**src/rtl/dl_bus_sequencer.sv**
```systemverilog
// DataLatch sequencer: arbitrates write / read / ALU-load / DMA requesters and
// drives the DataLatch bus-connect and ALU-load controls with registered outputs.
module dl_bus_sequencer #(
  parameter int unsigned RD_WAIT  = 1,
  parameter int unsigned WR_HOLD  = 2,
  parameter bit          DMA_PRIO = 1'b1
) (
  input  logic       CLK,
  input  logic       nRES,
  input  logic       wr_req,
  input  logic       rd_req,
  input  logic       alu_req,
  input  logic       dma_req,
  input  logic [7:0] dl_in,
  output logic       DL_Control1,
  output logic       DL_Control2,
  output logic       wr_done,
  output logic       rd_done,
  output logic       alu_done,
  output logic [7:0] rd_data,
  output logic       dma_gnt,
  output logic       busy
);

  typedef enum logic [2:0] {
    S_IDLE,
    S_WR_LOAD,
    S_WR_BUS,
    S_RD_BUS,
    S_ALU_LOAD,
    S_DMA
  } state_t;

  localparam logic [2:0] WR_LOAD_CNT = 3'(WR_HOLD - 1);
  localparam logic [2:0] RD_LOAD_CNT = 3'(RD_WAIT);

  state_t     state_reg, state_next;
  logic [2:0] cnt_reg, cnt_next;

  logic ctl1_next, ctl2_next;
  logic wr_done_next, rd_done_next, alu_done_next;
  logic dma_gnt_next, busy_next;

  always_comb begin
    state_next = state_reg;
    cnt_next   = cnt_reg;
    case (state_reg)
      S_IDLE: begin
        if (DMA_PRIO && dma_req) begin
          state_next = S_DMA;
        end else if (wr_req) begin
          state_next = S_WR_LOAD;
        end else if (rd_req) begin
          state_next = S_RD_BUS;
          cnt_next   = RD_LOAD_CNT;
        end else if (alu_req) begin
          state_next = S_ALU_LOAD;
        end else if (dma_req) begin
          state_next = S_DMA;
        end
      end
      S_WR_LOAD: begin
        state_next = S_WR_BUS;
        cnt_next   = WR_LOAD_CNT;
      end
      S_WR_BUS, S_RD_BUS: begin
        // Counter stops at zero; the zero cycle is the final bus cycle.
        if (cnt_reg == 3'd0) begin
          state_next = S_IDLE;
        end else begin
          cnt_next = cnt_reg - 3'd1;
        end
      end
      S_ALU_LOAD: state_next = S_IDLE;
      S_DMA: begin
        if (!dma_req) begin
          state_next = S_IDLE;
        end
      end
      default: state_next = S_IDLE;
    endcase
  end

  // Outputs are decoded from the upcoming state so they register alongside it.
  always_comb begin
    ctl1_next     = !((state_next == S_RD_BUS) || (state_next == S_WR_BUS));
    ctl2_next     = (state_next == S_WR_LOAD) || (state_next == S_ALU_LOAD);
    wr_done_next  = (state_next == S_WR_BUS) && (cnt_next == 3'd0);
    rd_done_next  = (state_next == S_RD_BUS) && (cnt_next == 3'd0);
    alu_done_next = (state_next == S_ALU_LOAD);
    dma_gnt_next  = (state_next == S_DMA);
    busy_next     = (state_next != S_IDLE);
  end

  always_ff @(posedge CLK or negedge nRES) begin
    if (!nRES) begin
      state_reg   <= S_IDLE;
      cnt_reg     <= 3'd0;
      DL_Control1 <= 1'b1;
      DL_Control2 <= 1'b0;
      wr_done     <= 1'b0;
      rd_done     <= 1'b0;
      alu_done    <= 1'b0;
      rd_data     <= 8'h00;
      dma_gnt     <= 1'b0;
      busy        <= 1'b0;
    end else begin
      state_reg   <= state_next;
      cnt_reg     <= cnt_next;
      DL_Control1 <= ctl1_next;
      DL_Control2 <= ctl2_next;
      wr_done     <= wr_done_next;
      rd_done     <= rd_done_next;
      alu_done    <= alu_done_next;
      dma_gnt     <= dma_gnt_next;
      busy        <= busy_next;
      if (rd_done_next) begin
        rd_data <= dl_in;
      end
    end
  end

endmodule

```
**config.mk**
```make
export PLATFORM = ihp-sg13g2
export DESIGN_NAME = dl_bus_sequencer
export DESIGN_NICKNAME = d
export VERILOG_FILES = /design/src/rtl/dl_bus_sequencer.sv
export SDC_FILE = /design/constraint.sdc
export NUM_CORES = 1
export LEC_CHECK = 0
export BUFFER_PORTS_ARGS = -buffer_cell sg13g2_buf_4
export CAP_MARGIN = 40
export CORE_AREA = 18 18 81 84
export DETAILED_ROUTE_END_ITERATION = 12
export DIE_AREA = 0 0 99 102
export PLACE_DENSITY = 0.78
export SETUP_SLACK_MARGIN = 0.05
export SYNTH_ARGS = -nofsm -noshare
export SYNTH_HDL_FRONTEND = slang
export SYNTH_SLANG_ARGS = --single-unit
```
**constraint.sdc**
```tcl
create_clock -name CLK -period 1.97 [get_ports CLK]
set_clock_uncertainty 0.2 [all_clocks]
set_input_delay 0.394 -clock CLK [delete_from_list [all_inputs] [get_ports CLK]]
set_output_delay 0.394 -clock CLK [all_outputs]
set_load 0.01 [all_outputs]
```
# Word level (Yosys, flattened, before mapping)

Index checks and enable logic that the tools add are counted.

Output and inout bits: 15
Flip-flop bits (word level): 21
Bits of input ports: 14
Word-level logic and storage cells: 42

Reductions and logical operators: 10
Multiplexer cells: 12
Eq/ne operators: 9
$add $sub $neg: 1

Operators by type and width:

| operator            | number |
|---|---|
| $mux 3              | 10 |
| $eq 3x2->1 const B  | 4 |
| $pmux 3 s4          | 1 |
| $eq 3x3->1 const B  | 3 |
| $logic_not 3->1     | 3 |
| $pmux 3 s3          | 1 |
| $eq 3x1->1 const B  | 2 |
| $reduce_bool 3->1   | 1 |
| $sub 3x1->3 const B | 1 |
| $logic_and 1x1->1   | 2 |
| $logic_or 1x1->1    | 2 |
| $reduce_or 2->1     | 1 |
| $logic_not 1->1     | 1 |

# Logic depth before layout (Yosys ltp)

Gate-level depths: netlist of run 1.

Word-level depth: 8
Gate-level depth with buffers: 5
Gate-level depth less buffers: 4

# Worst setup path after synthesis of run 1

OpenSTA, ideal clock, no wires.

Path type: input -> register
From: input port rd_req
To: register busy
Setup slack: 0.855 ns
Arrival: 0.796 ns
Required time: 1.651 ns
Setup time: 0.119 ns
Buffers on the path: 0
Cell stages on the path: 4
Path through: nor2b_1 > a22oi_1 > o21ai_1 > nand2b_1

Longest elaborated chain between the ends: 5

Ends and longest elaborated chain:

| what                   | line | RTL |
|---|---|---|
| start: declaration     | 11   | `input logic rd_req,` |
| $mux 3                 | 53   | `end else if (rd_req) begin` |
| $mux 3                 | 51   | `end else if (wr_req) begin` |
| $mux 3                 | 49   | `if (DMA_PRIO && dma_req) begin` |
| $pmux 3 s4             | 47   | `case (state_reg)` |
| $reduce_bool 3->1      | 92   | `busy_next = (state_next != S_IDLE);` |
| via busy_next          | 42   | `logic dma_gnt_next, busy_next;` |
| end signal: assignment | 116  | `busy <= busy_next;` |
| end: declaration       | 22   | `output logic busy` |

The timed path passes the listed nets, and every way through them passes these cells.
A chain may end at the register's enable or synchronous reset.

# Worst setup path after layout of run 1

From: register state_reg[1]
To: register rd_data[0]

Longest elaborated chain between the ends: 7
Elaborated cells between the ends (all ways): 17
Classes of those cells: eq/ne (5); mux (8); reduce/logical (4)

Ends and longest elaborated chain:

| what                     | line | RTL |
|---|---|---|
| start: declaration       | 37   | `state_t state_reg, state_next;` |
| start signal: assignment | 108  | `state_reg <= state_next;` |
| $mux 3                   | 56   | `end else if (alu_req) begin` |
| $mux 3                   | 53   |  |
| $mux 3                   | 51   |  |
| $mux 3                   | 49   |  |
| $pmux 3 s4               | 47   |  |
| $eq 3x2->1               | 89   | `rd_done_next = (state_next == S_RD_BUS) && (cnt_next == 3'd0);` |
| $logic_and 1x1->1 (*)    | 89   |  |
| end signal: assignment   | 118  | `rd_data <= dl_in;` |
| end: declaration         | 20   | `output logic [7:0] rd_data,` |

Every way passes the cells marked *; elsewhere a longest branch is shown, timed or not.

==> flow_summary.json, run 1 <==
{
  "outcome": "finished, final reports clean",
  "final_common_cell": "buf_4",
  "stdcell_count": 117,
  "clkTransAtPathRegs_ps": 60,
  "path_cells": "nor2b_2 -> nand2_2 -> nor2_2 -> buf_1 -> mux2_1",
  "start_util": 0.410,
  "wl_per_cell_microns": 23.2,
  "cts_tree": "done",
  "ctsLongestPathBuffers": 2,
  "wirelength_mm": 2.72,
  "ys_seq_elements": 21,
  "cts-buffers-inserted": 5,
  "root_buffer": "buf_2",
  "p_comb_frac": 0.305,
  "slowest_delay_ps": 260,
  "drt-initial-drc-count": 86,
  "dp_hpwl_mm": 2.18,
  "end_kind": "flop",
  "setup_violations": 0,
  "cp_data_arrival_time_ps": 1160,
  "die_w_microns": 99,
  "worstSetupPathType": "flop to flop",
  "die_h_microns": 102,
  "syn_nets": 93,
  "largest_register_ffs": 8,
  "nWellTaps": 0,
  "p_leak_uw": 0.135,
  "cts_setup_buffers": 0,
  "seq_area_frac_synth": 0.625,
  "fin_tns_setup_ps": 0,
  "place_inst": 109,
  "antenna_left": 0,
  "p_sw_frac": 0.241,
  "num_vias": 664,
  "hold_viol_final": 0,
  "clkPwrFrac": 0.097,
  "row_count": 17,
  "drcViolationCount": 0,
  "grt_pass1_wl_mm": 4.38,
  "clk_latency_ps": 190,
  "cp.required_ps": 1860,
  "power.internal_uw": 1130,
  "rsz0062_at_grt": "no",
  "viasPerCell": 5.68,
  "postSynthAreaPerCell_sq_um": 20.8,
  "dieArea_sq_um": 10100,
  "p_seq_frac": 0.598,
  "cp_num_cells": 5,
  "grt_use_total": 0.0406,
  "worst-r2r-cell-count": 5,
  "holdPathStages": 1,
  "worst_pin_slew_ps": 219,
  "gp_congestion": 0.475,
  "first_pass_iters": 4,
  "port_buffers": 28,
  "period_needed_ps": 1270,
  "hold_class": "flop to flop",
  "start_kind": "flop",
  "cts_hold_buffers": 0,
  "layout_common_cells": "buf_4 (28), dfrbpq_1 (21), inv_1 (9)",
  "h-tree-depth": 2,
  "slew_violations": 0,
  "cts_sinks": 21,
  "synthCells": 79,
  "core-area_sq_um": 4010,
  "io_pins": 29,
  "crit_buf_inv": 1,
  "net-switching-power_uw": 360,
  "critPathTopFamily": "simple AND/OR/NAND/NOR gates",
  "grt_max_degree": 9,
  "antennaDiodeCount": 0,
  "max_cap_violations": 0,
  "power_density_nw_per_um2": 712,
  "nets": 130,
  "num-fill-cells": 216,
  "fmax_ghz": 0.785,
  "synthToLayoutAreaGrowth_pct": 27.3,
  "synth_area_sq_um": 1650,
  "irDropWorstVdd_mv": 3.33,
  "layout-drive-gt1-share": 0.308,
  "drv_fanout": 0,
  "period_share": 0.647,
  "grt-ovfl-total": 0,
  "relSlewSlack": 0.913,
  "cts_resized": 0,
  "synth.distinct_cells": 20,
  "grt_pass1_vias": 695,
  "antenna_found_initial": 0,
  "crit_fanout": 8,
  "slowest_stage": "dfrbpq_1",
  "yosysWarnings": 1
}
[power by group through the flow]
stage | clock network (uW) | registers, uW | logic (uW)
final | 145 | 892 | 455
after global routing | 171 | 908 | 505
after CTS | 150 | 893 | 461
after detailed placement | 0 | 904 | 458
after global placement | 0 | 900 | 450
after floorplan | 0 | 909 | 236
[cells in the mapped netlist]
cell type,number,share of area
a21oi_1,3,0.017
a22oi_1,3,0.020
and3_1,1,0.0077
buf_8,2,0.029
dfrbpq_1,21,0.63
inv_1,6,0.020
mux2_1,8,0.088
nand2_1,4,0.018
nand2_2,1,0.0066
nand2b_1,1,0.0055
nand3_1,1,0.0055
nor2_1,6,0.026
nor2_2,1,0.0066
nor2b_1,3,0.017
nor2b_2,1,0.0077
nor3_1,3,0.017
nor4_1,5,0.033
o21ai_1,5,0.028
or2_1,3,0.017
or3_1,1,0.0077
[final cells by class]
cell class,instances,area [sq um],area share
clock buffers,5,45.4,0.0216
clock inverters,3,16.3,0.00779
inverters,6,32.7,0.0156
multi-input cells,50,537,0.256
flip-flops and latches,21,1030,0.491
repair buffers,32,435,0.208
[per-layer routing]
metal,track usage,vias to the layer above,routed length (microns)
Metal1,-,362,-
Metal5,0,-,4
Metal3,0.0713,13,1430
Metal4,0,2,31
Metal2,0.0926,287,1250
[worst paths after layout]
| kind | startpoint | to | slack [ps] |
|---|---|---|---|
| worst max-delay path | state_reg[1] | rd_data[0] | 700 |
| worst min-delay path | rd_data[7] | rd_data[7] | 130 |
| worst max register to register | state_reg[1] | rd_data[0] | 700 |
| worst min register to register | rd_data[7] | rd_data[7] | 130 |
| max in group asynchronous | nRES | rd_data[2] | 1080 |
| min in group asynchronous | nRES | state_reg[0] | 200 |
[metrics by stage]
stage	power [uW]	setup WS, ps	hold slack [ps]	area, sq um	utilization
floorplan	1140	855	85.9	1650	-
global placement	1350	682	104	2030	0.507
detailed placement	1360	686	115	2030	0.507
CTS	1500	695	132	2100	0.523
global route	1580	599	142	2100	0.523
finish	1490	696	126	2100	0.523
[logic make-up (layout without fill, tap and decap cells)]
kind of cell	after synthesis	count (layout)	share of synthesized area
simple gates	31	31	0.174
flops	21	21	0.625
compound gates	11	11	0.0639
mux	8	8	0.0882
buf+inv	8	46	0.0485
(Power assumes the default switching activity.)
==> run 2, diff against run 1 <==
==> constraint.sdc (replaced) <==
create_clock -name CLK -period 1.3 [get_ports CLK]
set_clock_uncertainty 0.2 [all_clocks]
set_input_delay 0.26 -clock CLK [delete_from_list [all_inputs] [get_ports CLK]]
set_output_delay 0.26 -clock CLK [all_outputs]
set_load 0.01 [all_outputs]
==> flow_summary.json, run 2 (synthesis results as in run 1) <==
{
  "outcome": "finished, final reports clean",
  "cp_num_cells": 5,
  "io_pins": 29,
  "wirelength_mm": 2.82,
  "drcViolationCount": 0,
  "layout_common_cells": "buf_4 (29), dfrbpq_1 (21), inv_1 (9)",
  "irDropWorstVdd_mv": 3.75,
  "nWellTaps": 0,
  "antennaDiodeCount": 0,
  "reg2reg_from": "state_reg[1]",
  "slew_violations": 0,
  "end_kind": "flop",
  "die_h_microns": 102,
  "cts-buffers-inserted": 5,
  "synthToLayoutAreaGrowth_pct": 30.0,
  "ctsLongestPathBuffers": 2,
  "clk_latency_ps": 200,
  "grt_use_total": 0.0412,
  "dieArea_sq_um": 10100,
  "drt-initial-drc-count": 57,
  "busiest_layer": "Metal2",
  "holdPathStages": 3,
  "wirelength_metal2_mm": 1.35,
  "final_common_cell": "buf_4",
  "largest_register_ffs": 8,
  "period_needed_ps": 1170,
  "grt_max_degree": 9,
  "fin_tns_setup_ps": 0,
  "hold_end": "dma_gnt",
  "antenna_left": 0,
  "gp_congestion": 0.476,
  "r2r_end": "rd_data[0]",
  "antenna_found_initial": 0,
  "grt_pass1_vias": 715,
  "fmax_ghz": 0.853,
  "metal2_usage": 0.0903,
  "worst_pin_slew_ps": 216,
  "wl_per_cell_microns": 23.5,
  "worstSetupPathType": "flop to flop",
  "grt_pass1_wl_mm": 4.35,
  "layout-drive-gt1-share": 0.333,
  "crit_buf_inv": 1,
  "wl_metal3_mm": 1.43,
  "h-tree-depth": 2,
  "start_util": 0.410,
  "drv_fanout": 0,
  "cts_hold_buffers": 0,
  "crit_fanout": 8,
  "cts_sinks": 21,
  "die_w_microns": 99,
  "period_share": 0.902,
  "power_density_nw_per_um2": 1080,
  "hp-start": "dma_req",
  "metal4_length_microns": 38,
  "final_util": 0.533,
  "place_inst": 109,
  "stdcell_count": 120,
  "viasPerCell": 5.68,
  "first_pass_iters": 4,
  "max_cap_violations": 0,
  "p_leak_uw": 0.131,
  "grt-ovfl-total": 0,
  "nets": 133,
  "row_count": 17,
  "clkTransAtPathRegs_ps": 60,
  "hold_class": "primary input to flop",
  "path_cells": "nor2b_2 -> nand2_2 -> nor2_2 -> buf_4 -> mux2_1",
  "critPathTopFamily": "simple AND/OR/NAND/NOR gates",
  "worst-r2r-cell-count": 5,
  "grt_use_metal3": 0.0754,
  "post_dp_cell_area_sq_um": 2040,
  "dp_hpwl_mm": 2.16,
  "hold_viol_final": 0,
  "gr-usage-metal4": 0,
  "slowest_delay_ps": 250,
  "holdWs_ps": 24.5,
  "start_kind": "flop",
  "relSlewSlack": 0.914,
  "cts_tree": "done",
  "slowest_stage": "dfrbpq_1",
  "rsz0062_at_grt": "no",
  "core-area_sq_um": 4010,
  "design_area_sq_um": 2140,
  "r2r_slack_ps": 130,
  "setup_violations": 0,
  "num_vias": 682,
  "port_buffers": 28,
  "cp_data_arrival_time_ps": 1060,
  "root_buffer": "buf_2",
  "cp.required_ps": 1190
}
## run 2: area by class of cell
type                       count  area, sq um
multi-input combinational     50          548
timing repair buffer          35          468
clock inverter                 3         16.3
inverter                       6         32.7
clock buffer                   5         45.4
sequential                    21         1030
fill                         218         1870
## run 2: worst max path at each step
stage | start | end
6_report | state_reg[1] | rd_data[0]
2_1_floorplan | state_reg[1] | rd_data[0]
5_1_grt | state_reg[2] | busy
3_3_place_gp | state_reg[2] | busy
4_1_cts | state_reg[2] | busy
3_5_place_dp | state_reg[2] | busy
## run 2: worst register-to-register path, stage by stage (launching register included)
cell and delay (ps):
dfrbpq_1 250, nor2b_2 170, nand2_2 80, nor2_2 70, buf_4 130, mux2_1 170
## run 2: report_power, final
part / switching [uW] / internal (uW)
clock: 140 / 83.6
sequential: 116 / 1240
combinational: 308 / 425
## run 2: per-layer routing
metal   vias up  share of wire
Metal3       10           0.51
Metal2      304           0.48
Metal1      368              -
Metal4        0          0.013
Metal5        -              0
## run 2: repair_timing
item | in CTS | in global routing
resized for setup | 0 | 2
setup endpoints to repair | 0 | 4
endpoints found under the hold margin | 0 | 0
setup buffers | 0 | 3
## run 2: metrics by stage
stage | total power [uW] | worst slack, ps
after floorplan | 1730 | 256
after global placement | 2050 | 104
after detailed placement | 2070 | 95.0
after CTS | 2290 | 72.6
after global routing | 2440 | 42.3
final | 2310 | 127
